$ cat src/rtl/fetch_stage_if.sv
// Instruction-memory bus between the fetch stage and instruction memory.
//   imem_req   : fetch stage requests a word
//   imem_addr  : word address, held stable while imem_req is high
//   imem_ack   : request completes at this edge, imem_rdata valid
//   imem_rdata : instruction word
// master = fetch stage, slave = instruction memory.
interface fetch_stage_if;
    logic        imem_req;
    logic [31:0] imem_addr;
    logic        imem_ack;
    logic [31:0] imem_rdata;

    modport master (output imem_req, output imem_addr, input imem_ack, input imem_rdata);
    modport slave  (input imem_req, input imem_addr, output imem_ack, output imem_rdata);
endinterface

$ cat src/rtl/fetch_stage.sv
// MIPS instruction fetch stage.
// Owns the fetch PC, issues word requests over a req/ack bus that tolerates
// wait states, and presents one instruction per cycle to IF/ID. Handles
// hazard stalls and decode redirects, including redirects that land while a
// request is still outstanding (the old request is completed and discarded).
// Ports:
//   clk, rst            : clock, synchronous active-high reset
//   stall               : IF/ID will not take the presented instruction
//   redirect/_pc        : taken branch / jump target (bits [1:0] ignored)
//   imem                : instruction-memory bus (master side)
//   instruction         : presented word, 0 whenever inst_valid=0
//   inst_valid          : presented word is real
//   inst_pc, pc_plus4   : address of presented word and that address + 4
module fetch_stage #(
    parameter logic [31:0] RESET_PC = 32'h0000_0000
) (
    input  logic               clk,
    input  logic               rst,
    input  logic               stall,
    input  logic               redirect,
    input  logic [31:0]        redirect_pc,
    fetch_stage_if.master      imem,
    output logic [31:0]        instruction,
    output logic               inst_valid,
    output logic [31:0]        inst_pc,
    output logic [31:0]        pc_plus4
);

    // BUSY: request outstanding on the right path.
    // DROP: request outstanding whose data must be thrown away.
    typedef enum logic [1:0] {IDLE, BUSY, DROP} state_t;

    state_t      state, state_nx;
    logic [31:0] pc, pend_pc, tgt;
    logic        issue, req, ack_edge, take;

    assign tgt = {redirect_pc[31:2], 2'b00};

    always_comb begin
        // Only start a request when the output slot is empty or draining,
        // so an ack can always be written without a skid buffer.
        issue    = (state == IDLE) && !redirect && (!inst_valid || !stall);
        req      = !rst && ((state != IDLE) || issue);
        ack_edge = req && imem.imem_ack;
        take     = ack_edge && (state != DROP) && !redirect;
        state_nx = state;
        if (ack_edge)
            state_nx = IDLE;
        else if (req)
            state_nx = (redirect || state == DROP) ? DROP : BUSY;
    end

    assign imem.imem_req  = req;
    assign imem.imem_addr = pc;

    always_ff @(posedge clk) begin
        if (rst) state <= IDLE;
        else     state <= state_nx;
    end

    always_ff @(posedge clk) begin
        if (rst) begin
            pc          <= RESET_PC;
            pend_pc     <= 32'h0;
            instruction <= 32'h0;
            inst_valid  <= 1'b0;
            inst_pc     <= 32'h0;
            pc_plus4    <= 32'h0;
        end else begin
            // pc only moves when no request is outstanding after this edge.
            if (ack_edge)
                pc <= take ? pc + 32'd4 : (redirect ? tgt : pend_pc);
            else if (redirect && !req)
                pc <= tgt;

            // Latest redirect seen while waiting on a wrong-path ack wins.
            if (req && !imem.imem_ack && redirect)
                pend_pc <= tgt;

            if (take) begin
                instruction <= imem.imem_rdata;
                inst_valid  <= 1'b1;
                inst_pc     <= pc;
                pc_plus4    <= pc + 32'd4;
            end else if (redirect || (inst_valid && !stall)) begin
                // Redirect kills the wrong-path word even under stall.
                instruction <= 32'h0;
                inst_valid  <= 1'b0;
            end
        end
    end

endmodule

$ cat src/flat_wrapper.sv
// flat-port wrapper written by rule: the top's interface ports become plain ports
module fetch_stage_flat 
#(
    parameter logic [31:0] RESET_PC = 32'h0000_0000
)
  (clk, rst, stall, redirect, redirect_pc, instruction, inst_valid, inst_pc, pc_plus4, imem_imem_req, imem_imem_addr, imem_imem_ack, imem_imem_rdata);
  fetch_stage_if imem_i ();
  input  logic clk;
  input  logic rst;
  input  logic stall;
  input  logic redirect;
  input  logic [31:0] redirect_pc;
  output logic [31:0] instruction;
  output logic inst_valid;
  output logic [31:0] inst_pc;
  output logic [31:0] pc_plus4;
  output wire logic [$bits(imem_i.imem_req)-1:0] imem_imem_req;
  output wire logic [$bits(imem_i.imem_addr)-1:0] imem_imem_addr;
  input wire logic [$bits(imem_i.imem_ack)-1:0] imem_imem_ack;
  input wire logic [$bits(imem_i.imem_rdata)-1:0] imem_imem_rdata;
  assign imem_imem_req = imem_i.imem_req;
  assign imem_imem_addr = imem_i.imem_addr;
  assign imem_i.imem_ack = imem_imem_ack;
  assign imem_i.imem_rdata = imem_imem_rdata;
  fetch_stage #(.RESET_PC(RESET_PC)) u_core (.clk(clk), .rst(rst), .stall(stall), .redirect(redirect), .redirect_pc(redirect_pc), .imem(imem_i), .instruction(instruction), .inst_valid(inst_valid), .inst_pc(inst_pc), .pc_plus4(pc_plus4));
endmodule
$ cat config.mk
export PLATFORM = ihp-sg13g2
export DESIGN_NAME = fetch_stage_flat
export DESIGN_NICKNAME = d
export VERILOG_FILES = /design/src/rtl/fetch_stage_if.sv /design/src/rtl/fetch_stage.sv /design/src/flat_wrapper.sv
export SDC_FILE = /design/constraint.sdc
export NUM_CORES = 1
export LEC_CHECK = 0
export BUFFER_PORTS_ARGS = -buffer_cell sg13g2_buf_2
export CORE_UTILIZATION = 35
export CTS_CLUSTER_DIAMETER = 200
export DETAILED_ROUTE_END_ITERATION = 7
export SYNTH_ARGS = -nofsm -noshare
export SYNTH_HDL_FRONTEND = slang
export SYNTH_SLANG_ARGS = --single-unit
$ cat constraint.sdc
create_clock -name clk -period 1.4 [get_ports clk]
set_input_delay 0.14 -clock clk [delete_from_list [all_inputs] [get_ports clk]]
set_output_delay 0.14 -clock clk [all_outputs]
set_load 0.005 [all_outputs]
Word level (Yosys, flattened, before mapping)
Index checks and enable logic that the tools add are counted.

Div/mod/pow operators: 0. Add/subtract/negate cells: 1. Equal/unequal tests: 2. Bitwise operators: 0. Multipliers: 0. Reductions and logical operators: 25. $lt $le $gt $ge: 0. Multiplexer cells: 9. Shift operators: 0.

Operators with widths (count): $mux 32 (6); $add 32x3->32 const B (1); $logic_and 1x1->1 (10); $logic_not 1->1 (6); $reduce_bool 2->1 (3); $logic_or 1x1->1 (4); $eq 2x2->1 const B (1); $logic_not 2->1 (1); $mux 1 (2); $mux 2 (1); $ne 2x2->1 const B (1); $reduce_or 2->1 (1).

RAM bits: 0. Memories: 0. Flip-flop bits (word level): 161. Bits of input ports: 69. ROM bits: 0. Output and inout bits: 130. Logic and storage cells: 44. Latch bits: 0.

Logic depth before layout (Yosys ltp)
Gate-level depths: netlist of run 1.

Depth in word-level cells: 10. Mapped depth: 9. Mapped depth without buffers: 6.

Least setup slack after synthesis of run 1
No wires, ideal clock.

Kind: register -> register. Start point: register u_core.pc[4], in the netlist u_core.imem.imem_addr[4]. End point: register u_core.pc[31], in the netlist u_core.imem.imem_addr[31]. Arrival time: 1.277 ns. Path buffers: 3. Clock period less this slack: 1.402 ns. Stages on the path, launching flop included: 10. Library setup time: 0.126 ns. Required time: 1.274 ns. Setup slack: -0.002 ns. Cell sequence: dfrbpq_1 > buf_8 > nand4_1 > buf_4 > nor4_2 > and2_1 > buf_2 > nand4_1 > mux2_1 > nand3_1.

Word-level cells in the longest chain between the ends: 3.

RTL lines: start: declaration (line fetch_stage.sv:34) `logic [31:0] pc, pend_pc, tgt;`; start signal: assignment (line fetch_stage.sv:72) `pc <= take ? pc + 32'd4 : (redirect ? tgt : pend_pc);`; start signal: assignment (line fetch_stage.sv:74) `pc <= tgt;`; $add 32x3->32 (line fetch_stage.sv:72); $mux 32 (line fetch_stage.sv:72); $mux 32 (line fetch_stage.sv:71) `if (ack_edge)`.

No other way between the ends. A chain may end at the register's enable or synchronous reset.

Worst setup path after layout of run 1
Start point: register u_core.pc[6], in the netlist u_core.imem.imem_addr[6]. End point: register u_core.pc[16], in the netlist u_core.imem.imem_addr[16].

The elaborated chain is that of the path after synthesis.

==> results of run 1 <==
[final cells by class]
type | instances | area, um2 | area share
Inverter | 13 | 70.8 | 0.00347
Clock inverter | 5 | 27.2 | 0.00133
Sequential cell | 155 | 7600 | 0.372
Clock buffer | 49 | 1500 | 0.0737
Timing Repair Buffer | 437 | 4250 | 0.208
Tie cell | 161 | 1170 | 0.0572
Multi-Input combinational cell | 625 | 5790 | 0.284
[critical path, cell delays in order, from the launching register on]
cell	delay (ps)
sg13g2_dfrbpq_1	180
sg13g2_buf_2	120
sg13g2_nand4_1	150
sg13g2_buf_1	150
sg13g2_nor4_1	190
sg13g2_xnor2_1	190
sg13g2_nand2_1	90
sg13g2_a221oi_1	140
sg13g2_nor2_1	60
[worst max path at each step]
stage	depth (start not counted)	to	slack, ps
final	8	u_core.imem.imem_addr[16]	20
after CTS	8	u_core.imem.imem_addr[22]	3
after global routing	9	u_core.imem.imem_addr[31]	-100
after detailed placement	9	u_core.imem.imem_addr[25]	-30
after floorplan	9	u_core.imem.imem_addr[31]	20
after global placement	9	u_core.imem.imem_addr[25]	-20
[synth_stat cells, types with 12 or more instances]
cell type / number / share of area
sg13g2_and2_1: 27 / 0.017
sg13g2_dfrbpq_1: 155 / 0.53
sg13g2_nand3_1: 16 / 0.010
sg13g2_buf_2: 16 / 0.010
sg13g2_nand4_1: 12 / 0.0092
sg13g2_mux2_1: 13 / 0.017
sg13g2_nor3_1: 28 / 0.018
sg13g2_nor2_1: 83 / 0.042
sg13g2_nor2b_1: 14 / 0.0089
sg13g2_xnor2_1: 21 / 0.021
sg13g2_a22oi_1: 39 / 0.030
sg13g2_inv_1: 13 / 0.0050
sg13g2_buf_1: 66 / 0.034
sg13g2_o21ai_1: 48 / 0.031
sg13g2_nand2_1: 164 / 0.084
sg13g2_a21oi_1: 111 / 0.071
sg13g2_a221oi_1: 13 / 0.013
[sequential cells by signal, summed over array words and instances (netlist names)]
| name | cells |
|---|---|
| u_core.pc_plus4 | 30 |
| u_core.inst_pc | 30 |
| u_core.state | 2 |
| u_core.instruction | 32 |
| u_core.pend_pc | 30 |
| u_core.inst_valid | 1 |
| u_core.imem.imem_addr | 30 |
[power groups by stage]
stage	Combinational, W	Clock [W]	Sequential (W)
6_report	0.00104	0.00495	0.00632
5_1_grt	0.00116	0.00524	0.00633
3_3_place_gp	0.000903	0	0.00636
4_1_cts	0.00103	0.00501	0.00632
2_1_floorplan	0.000485	0	0.00636
3_5_place_dp	0.000911	0	0.00637
[through the flow]
stage | setup TNS, ps | cells | util | hold WS, ps | total power (W)
after floorplan | 0 | 1044 | - | 246 | 0.00685
final | 0 | 1445 | 0.516 | 45.7 | 0.0123
after CTS | 0 | 1430 | 0.511 | 16.2 | 0.0124
after global placement | -16.0 | 1309 | 0.446 | 282 | 0.00727
after global routing | -593 | 1445 | 0.516 | 30.7 | 0.0127
after detailed placement | -38.7 | 1310 | 0.446 | 288 | 0.00728
[metal layers]
layer	GRT usage	wire length [um]
Metal4	0.00209	1200
Metal2	0.205	18400
Metal3	0.141	16600
Metal5	0	0
[cell families after synthesis]
family	synth area share
and+or+nand+nor	0.215
AOI/OAI and AO/OA	0.147
DFF	0.535
buffers and inverters	0.0603
xor gates and xnor gates	0.0256
muxes	0.0166
other	0.00102
[repair_timing]
action                                  CTS  global route
hold buffers                             62             0
resized for setup                         1            21
setup buffers                             4            15
endpoints found under the setup margin    7            77
pin swaps                                 3            13
hold endpoints to repair                 65             0
==> results.json, run 1 <==
{
  "result_of_the_run": "finished, violations left",
  "failed_checks": "fanout limit",
  "drive_gt1_frac": 0.206,
  "grt_max_degree": 17,
  "upper_clock_frequency_limit_mhz": 723,
  "die-width_um": 236,
  "critPathLaunch": "u_core.imem.imem_addr[6]",
  "p_sw_frac": 0.178,
  "port_buffer_count": 190,
  "period_needed_ps": 1380,
  "cts.sink_count": 155,
  "htree_levels": 5,
  "postSynthAreaPerCell_um2": 16.0,
  "netlist-cell-type-count": 32,
  "setup.reg_to_reg.worst_slack_ps": 20,
  "internal_power_w": 0.0101,
  "route.antenna.remaining_nets": 0,
  "final_common_cell": "sg13g2_buf_2",
  "worst_setup_path_end_kind": "flip-flop",
  "mostFrequentLayoutCells": "sg13g2_buf_2, sg13g2_nand2_1, sg13g2_tiehi",
  "rows": 52,
  "antenna_violations_before_repair": 0,
  "place_worst_setup_slack_ps": -32.2,
  "pnr_worst_setup_slack_ps": 17.4,
  "power_per_cell_area_nw_per_um2": 603,
  "tritoncts": "built",
  "worst_hold_path.num_cells": 3,
  "arrival_ps": 1640,
  "synth_cells": 885,
  "fill_count": 2307,
  "via_count": 7703,
  "dpl.hpwl_um": 28100,
  "hold_viol_final": 0,
  "grt_pass1_wl_um": 55200,
  "seq_area_frac_synth": 0.535,
  "route.final.wire_length_um": 36200,
  "design.final.nets": 1511,
  "per_cell_via_count_in_the_routed_design": 5.33,
  "design.portCount": 199,
  "hold-path-endpoint": "u_core.state[1]",
  "slew_viol_final": 0,
  "drt_first_pass_iters": 5,
  "cap_viol_max_count": 0,
  "synth-seq-cells": 155,
  "clkSlewWorstSetupHoldPaths_ps": 30,
  "critical_path.startpoint_type": "flip-flop",
  "worst_pin_slew_ps": 243,
  "largest_fanout_of_any_net_on_the_critical_path": 6,
  "static-leakage-power_nw": 1310,
  "synth.yosys.warnings": 1,
  "detail_route.drc_violations": 0,
  "tapcell.inserted": 0,
  "comb_power_share": 0.085,
  "insertedDiodeCount": 0,
  "grt_pass1_vias": 8090,
  "cts.path.max_buffers": 3,
  "grt_remaining_overflow": 0,
  "min-delay-path-class": "input port to flip-flop",
  "skew_ps": 22.2,
  "die_area_um2": 55900,
  "synth.cell_area_um2": 14200,
  "cp_data_required_time_ps": 1650,
  "final-setup-viol-count": 0,
  "die_y_um": 236,
  "maxSlewHeadroom": 0.903,
  "finalCritPeriodShare": 0.988,
  "capture_instance_of_the_worst_register_to_register_path": "u_core.imem.imem_addr[16]",
  "timing.hold.worst.start": "imem_imem_ack",
  "initial_core_util": 0.359,
  "drv_fanout": 1,
  "power.ir.vdd_worst_uv": 21700,
  "numCtsBuffers": 49,
  "switchingPower_w": 0.00219,
  "globalRouteTotalUtil": 0.0853,
  "area_growth_pct": 43.7,
  "placedInstanceArea_um2": 17600,
  "finish.instance_area_um2": 20400,
  "power.sequential.fraction": 0.513,
  "dr_iter_0_viols": 391,
  "worst-setup-path-type": "flip-flop to flip-flop",
  "insertion_delay_to_the_later_sink_of_the_worst_skew_pair_ps": 380,
  "rsz0062_at_grt": "yes",
  "root_buffer": "sg13g2_buf_8",
  "gp_routability_congestion": 0.578,
  "core_region_area_um2": 39500,
  "share_clk_of_total_power": 0.402,
  "synth_ff_type": "sg13g2_dfrbpq_1",
  "route.detailed.wl_per_inst_um": 25.0,
  "worstRegToRegCells": 8,
  "critical_path.reg2reg.startpoint": "u_core.imem.imem_addr[6]"
}
Power figures use the tool's default switching activity.
==> run 2: changes to the inputs <==
- clock period: 1.4 -> 1.3 ns (I/O delays scaled with it)
==> run 2 against run 1 <==
  * The flow finishes with violations (fanout limit, setup timing)
  * Wire length rose by 0.69%
  * Global-route usage fell by 0.14 points
  * Die area did not move
  * Setup slack got worse by 53 ps
  * Clock power rose by 7.1%
  * Final cell count rose by 0.48%
  * Via count rose by 0.69%
  * Count of clock-buffer cells in the layout rose by 2
  * Critical path depth did not move
  * Non-clock buffer count rose by 5
  * Final area rose by 1.5%
  * Sequential share of layout area fell by 0.49 points
  * Critical endpoint is now u_core.pc_plus4[25]
  * Largest power group unchanged
==> results.json, run 2 (same netlist as run 1, synthesis figures left out) <==
{
  "failed_checks": "fanout limit, setup timing",
  "largest_fanout_of_any_net_on_the_critical_path": 6,
  "per_cell_via_count_in_the_routed_design": 5.34,
  "finalCritPeriodShare": 1.03,
  "area_growth_pct": 45.8,
  "power.ir.vdd_worst_uv": 18500,
  "cap_viol_max_count": 0,
  "worst_setup_path_end_kind": "flip-flop",
  "antenna_violations_before_repair": 0,
  "p_sw_frac": 0.176,
  "worst_hold_path.num_cells": 4,
  "core_region_area_um2": 39500,
  "timing.hold.worst.start": "stall",
  "drt_first_pass_iters": 5,
  "dr_iter_0_viols": 459,
  "dpl.hpwl_um": 28200,
  "power.sequential.fraction": 0.513,
  "final-setup-viol-count": 9,
  "htree_levels": 5,
  "final_common_cell": "sg13g2_buf_2",
  "clkSlewWorstSetupHoldPaths_ps": 30,
  "critical_path.reg2reg.startpoint": "u_core.imem.imem_addr[10]",
  "insertion_delay_to_the_later_sink_of_the_worst_skew_pair_ps": 380,
  "insertedDiodeCount": 0,
  "initial_core_util": 0.359,
  "pnr_worst_setup_slack_ps": -35.3,
  "switchingPower_w": 0.00233,
  "grt_pass1_wl_um": 54400,
  "design.final.nets": 1516,
  "via_count": 7756,
  "skew_ps": 22.4,
  "hold_viol_final": 0,
  "die_y_um": 236,
  "grt_remaining_overflow": 0,
  "mostFrequentLayoutCells": "sg13g2_buf_2, sg13g2_nand2_1, sg13g2_tiehi",
  "period_needed_ps": 1340,
  "rsz0062_at_grt": "yes",
  "die_area_um2": 55900,
  "hold-path-endpoint": "u_core.inst_valid",
  "route.detailed.wl_per_inst_um": 25.1,
  "critical_path.startpoint_type": "flip-flop",
  "rows": 52,
  "drive_gt1_frac": 0.236,
  "share_clk_of_total_power": 0.399,
  "maxSlewHeadroom": 0.898,
  "largest_register_ffs": 32,
  "root_buffer": "sg13g2_buf_8",
  "tapcell.inserted": 0,
  "cp_data_required_time_ps": 1560,
  "grt_pass1_vias": 7999,
  "upper_clock_frequency_limit_mhz": 749,
  "die-width_um": 236,
  "port_buffer_count": 190,
  "worstRegToRegCells": 8,
  "drv_fanout": 1,
  "route.antenna.remaining_nets": 0,
  "result_of_the_run": "finished, violations left",
  "design.portCount": 199,
  "numCtsBuffers": 49,
  "arrival_ps": 1600,
  "fin_hold_ws_ps": 85.8,
  "detail_route.drc_violations": 0,
  "route.final.wire_length_um": 36400,
  "cts.path.max_buffers": 3,
  "capture_instance_of_the_worst_register_to_register_path": "u_core.pc_plus4[25]",
  "power_per_cell_area_nw_per_um2": 640,
  "cts.sink_count": 155,
  "slew_viol_final": 0,
  "internal_power_w": 0.0109,
  "registers.top_by_ff_count": "u_core.instruction",
  "comb_power_share": 0.087,
  "globalRouteTotalUtil": 0.0838,
  "grt_max_degree": 17,
  "gp_routability_congestion": 0.568,
  "worst-setup-path-type": "flip-flop to flip-flop",
  "fin_tns_setup_ps": -163,
  "static-leakage-power_nw": 1310,
  "tritoncts": "built",
  "min-delay-path-class": "input port to flip-flop",
  "setup.reg_to_reg.worst_slack_ps": -40,
  "worst_pin_slew_ps": 255
}
[run 2: cell count changes in the layout (fill, tap and decap cells not counted), sizes merged]
cell	before	now
buf	424	431
[run 2: metrics by stage]
stage	total power, W	instances	utilization	worst slack, ps	instance area [um2]
floorplan	0.00738	1044	-	-33.5	15400
global placement	0.00784	1305	0.447	-128	17700
detailed placement	0.00785	1305	0.447	-119	17700
CTS	0.0133	1428	0.513	-20.8	20300
global route	0.0137	1452	0.524	-102	20700
finish	0.0133	1452	0.524	-35.3	20700
[run 2: area by class of cell]
type	instances	area, um2
clock buffer	51	1520
clock inverter	5	27.2
fill	2234	18800
inverter	13	70.8
multi-input combinational	625	5910
sequential	155	7610
tie	161	1170
timing repair buffer	442	4410
[run 2: worst max path at each step]
stage	start	end	slack, ps
2_1_floorplan	u_core.imem.imem_addr[11]	u_core.imem.imem_addr[31]	-30
3_3_place_gp	u_core.imem.imem_addr[8]	u_core.imem.imem_addr[16]	-130
3_5_place_dp	u_core.imem.imem_addr[8]	u_core.imem.imem_addr[16]	-120
4_1_cts	u_core.imem.imem_addr[17]	u_core.imem.imem_addr[25]	-20
5_1_grt	u_core.imem.imem_addr[12]	u_core.imem.imem_addr[31]	-100
6_report	u_core.imem.imem_addr[10]	u_core.pc_plus4[25]	-40
[run 2: repair_timing]
action                                  4_1_cts  5_1_grt
hold endpoints to repair                     65        0
gates cloned                                  0        0
gates resized for setup                       5       48
hold buffers                                 62        0
endpoints found under the setup margin       24       75
setup buffers                                 5       26
pin swaps                                     9       39
[run 2: metal layers]
layer	wire length (um)	global-route usage
Metal2	19000	0.204
Metal3	16400	0.137
Metal4	1010	0
Metal5	0	0
[run 2: critical path, stage by stage (launching register included)]
cell and delay [ps]:
sg13g2_dfrbpq_2 180, sg13g2_nand4_1 130, sg13g2_buf_4 120, sg13g2_nor4_2 220, sg13g2_buf_8 140, sg13g2_and4_2 210
sg13g2_buf_1 90, sg13g2_xnor2_1 80, sg13g2_a21oi_1 70
[run 2: power groups by stage]
stage | registers [W] | logic, W | clock network [W]
floorplan | 0.00685 | 0.000524 | 0
CTS | 0.00681 | 0.00112 | 0.00537
global route | 0.00682 | 0.00129 | 0.00560
global placement | 0.00685 | 0.000983 | 0
detailed placement | 0.00686 | 0.000996 | 0
finish | 0.00681 | 0.00116 | 0.00530
==> run 3: changes to the inputs <==
- CELL_PAD_IN_SITES_DETAIL_PLACEMENT: default -> 1
- CELL_PAD_IN_SITES_GLOBAL_PLACEMENT: default -> 2
- PLACE_DENSITY_LB_ADDON: default -> 0.1
==> run 3 against run 2 <==
  * The run still ends with fanout limit, setup timing unresolved
  * Sequential power about the same
  * Total power up 0.35%
  * Global-route usage up 0.71 points
  * Via count down 2.4%
  * Setup slack worse by 21 ps
  * Non-clock buffer count unchanged
  * Wire length up 6.1%
  * Flip-flop and latch count unchanged
  * Clock skew down 18 ps
  * Worst hold slack worse by 39 ps
==> results.json, run 3 (same netlist as run 1, synthesis figures left out) <==
{
  "result_of_the_run": "finished, violations left",
  "failed_checks": "fanout limit, setup timing",
  "insertion_delay_to_the_later_sink_of_the_worst_skew_pair_ps": 370,
  "drv_fanout": 1,
  "largest_fanout_of_any_net_on_the_critical_path": 7,
  "placedInstanceArea_um2": 17800,
  "dpl.hpwl_um": 29700,
  "numCtsBuffers": 49,
  "detail_route.drc_violations": 0,
  "cts.sink_count": 155,
  "via_count": 7571,
  "worst_pin_slew_ps": 336,
  "die-width_um": 236,
  "cp_num_buf_inv": 5,
  "critPathLaunch": "u_core.imem.imem_addr[5]",
  "finish.instance_area_um2": 20800,
  "maxSlewHeadroom": 0.866,
  "hold_viol_final": 0,
  "min-delay-path-class": "input port to flip-flop",
  "final_common_cell": "sg13g2_buf_2",
  "cp_data_required_time_ps": 1550,
  "core_region_area_um2": 39500,
  "design.final.nets": 1516,
  "critical_path.most_common_cell": "sg13g2_buf_2",
  "design.portCount": 199,
  "root_buffer": "sg13g2_buf_8",
  "slew_viol_final": 0,
  "per_cell_via_count_in_the_routed_design": 5.22,
  "grt_remaining_overflow": 0,
  "skew_ps": 4.75,
  "dr_iter_0_viols": 248,
  "route.final.wire_length_um": 38700,
  "drive_gt1_frac": 0.237,
  "drt_first_pass_iters": 4,
  "globalRouteTotalUtil": 0.0909,
  "initial_core_util": 0.359,
  "critical_path.reg2reg.startpoint": "u_core.imem.imem_addr[5]",
  "final-setup-viol-count": 5,
  "largest_register_ffs": 32,
  "insertedDiodeCount": 0,
  "upper_clock_frequency_limit_mhz": 737,
  "die_y_um": 236,
  "antenna_violations_before_repair": 0,
  "cts.path.max_buffers": 3,
  "route.detailed.wl_per_inst_um": 26.7,
  "rows": 52,
  "grt_pass1_vias": 8354,
  "htree_levels": 5,
  "mostFrequentLayoutCells": "sg13g2_buf_2, sg13g2_nand2_1, sg13g2_tiehi",
  "finalCritPeriodShare": 1.04,
  "cpMaxStageDelayCell": "sg13g2_nor4_2",
  "grt_max_degree": 17,
  "port_buffer_count": 190,
  "power.ir.vdd_worst_uv": 16700,
  "clkSlewWorstSetupHoldPaths_ps": 30,
  "period_needed_ps": 1360,
  "gp_routability_congestion": 0.532,
  "area_growth_pct": 46.3,
  "critical_path.cell_chain": "nand4_1 -> buf_4 -> buf_1 -> buf_8 -> nor4_2 -> buf_2 -> buf_2 -> a21oi_2 -> o21ai_1 -> a21oi_1",
  "pnr_worst_setup_slack_ps": -56.3,
  "total_power_w": 0.0133,
  "die_area_um2": 55900,
  "grt_pass1_wl_um": 58300,
  "static-leakage-power_nw": 1180,
  "tapcell.inserted": 0,
  "tritoncts": "built",
  "route.antenna.remaining_nets": 0,
  "cap_viol_max_count": 0,
  "arrival_ps": 1600,
  "critical_path.startpoint_type": "flip-flop",
  "critical-path-max-stage-delay_ps": 210,
  "worst_setup_path_end_kind": "flip-flop",
  "rsz0062_at_grt": "yes",
  "registers.top_by_ff_count": "u_core.instruction",
  "worst-setup-path-type": "flip-flop to flip-flop",
  "timing.hold.worst.start": "stall",
  "power_per_cell_area_nw_per_um2": 641,
  "worst_path_dominant_cell_family": "buffers and inverters",
  "fin_tns_setup_ps": -118
}
-- run 3: cell count changes in the layout (fill, tap and decap cells not counted), sizes merged --
cell and change:
buf -2
-- run 3: worst reg2reg max path, delay by kind of cell, from the launching register on --
kind | cells | stage delay (ps)
buf+inv | 5 | 500
simple gates | 2 | 330
compound gates | 3 | 220
flops | 1 | 180
-- run 3: final cells by class --
type / instances / area (um2)
Inverter: 13 / 72.6
Sequential cell: 155 / 7600
Timing Repair Buffer: 442 / 4480
Multi-Input combinational cell: 625 / 5930
Clock inverter: 5 / 27.2
Clock buffer: 49 / 1500
Tie cell: 161 / 1170
Fill cell: 2701 / 18700
-- run 3: path summary, 6_finish.rpt --
kind	endpoint	slack (ps)	cells after the start
worst max-delay path	u_core.imem.imem_addr[15]	-60	10
worst min-delay path	u_core.inst_valid	50	4
worst max register to register	u_core.imem.imem_addr[15]	-60	10
worst min register to register	u_core.pc_plus4[31]	290	2
-- run 3: per-stage QoR --
stage | worst slack, ps | util | hold slack [ps] | instances
floorplan | -33.5 | - | 236 | 1044
global placement | -50.9 | 0.450 | 285 | 1310
detailed placement | -90.8 | 0.450 | 287 | 1310
CTS | -1.83 | 0.516 | 67.5 | 1433
global route | -145 | 0.526 | 48.5 | 1450
finish | -56.3 | 0.526 | 47.0 | 1450
-- run 3: layer usage --
metal | routed length, um | vias to the layer above | track usage | part of all wire
Metal3 | 18300 | 55 | 0.157 | 0.47
Metal1 | - | 4094 | - | -
Metal5 | 10 | - | 0 | 0.00026
Metal4 | 431 | 2 | 0.000233 | 0.011
Metal2 | 19900 | 3420 | 0.211 | 0.51
-- run 3: timing repair --
action | CTS | global route
gates resized for setup | 5 | 55
setup buffers | 7 | 17
endpoints found under the setup margin | 6 | 95
hold buffers | 62 | 0
pin swaps | 12 | 43
endpoints found under the hold margin | 65 | 0
-- run 3: power by group --
part	total, W	switching (W)	internal [W]
sequential	0.00680	0.0000756	0.00673
combinational	0.00118	0.000650	0.000530
clock	0.00533	0.00167	0.00366
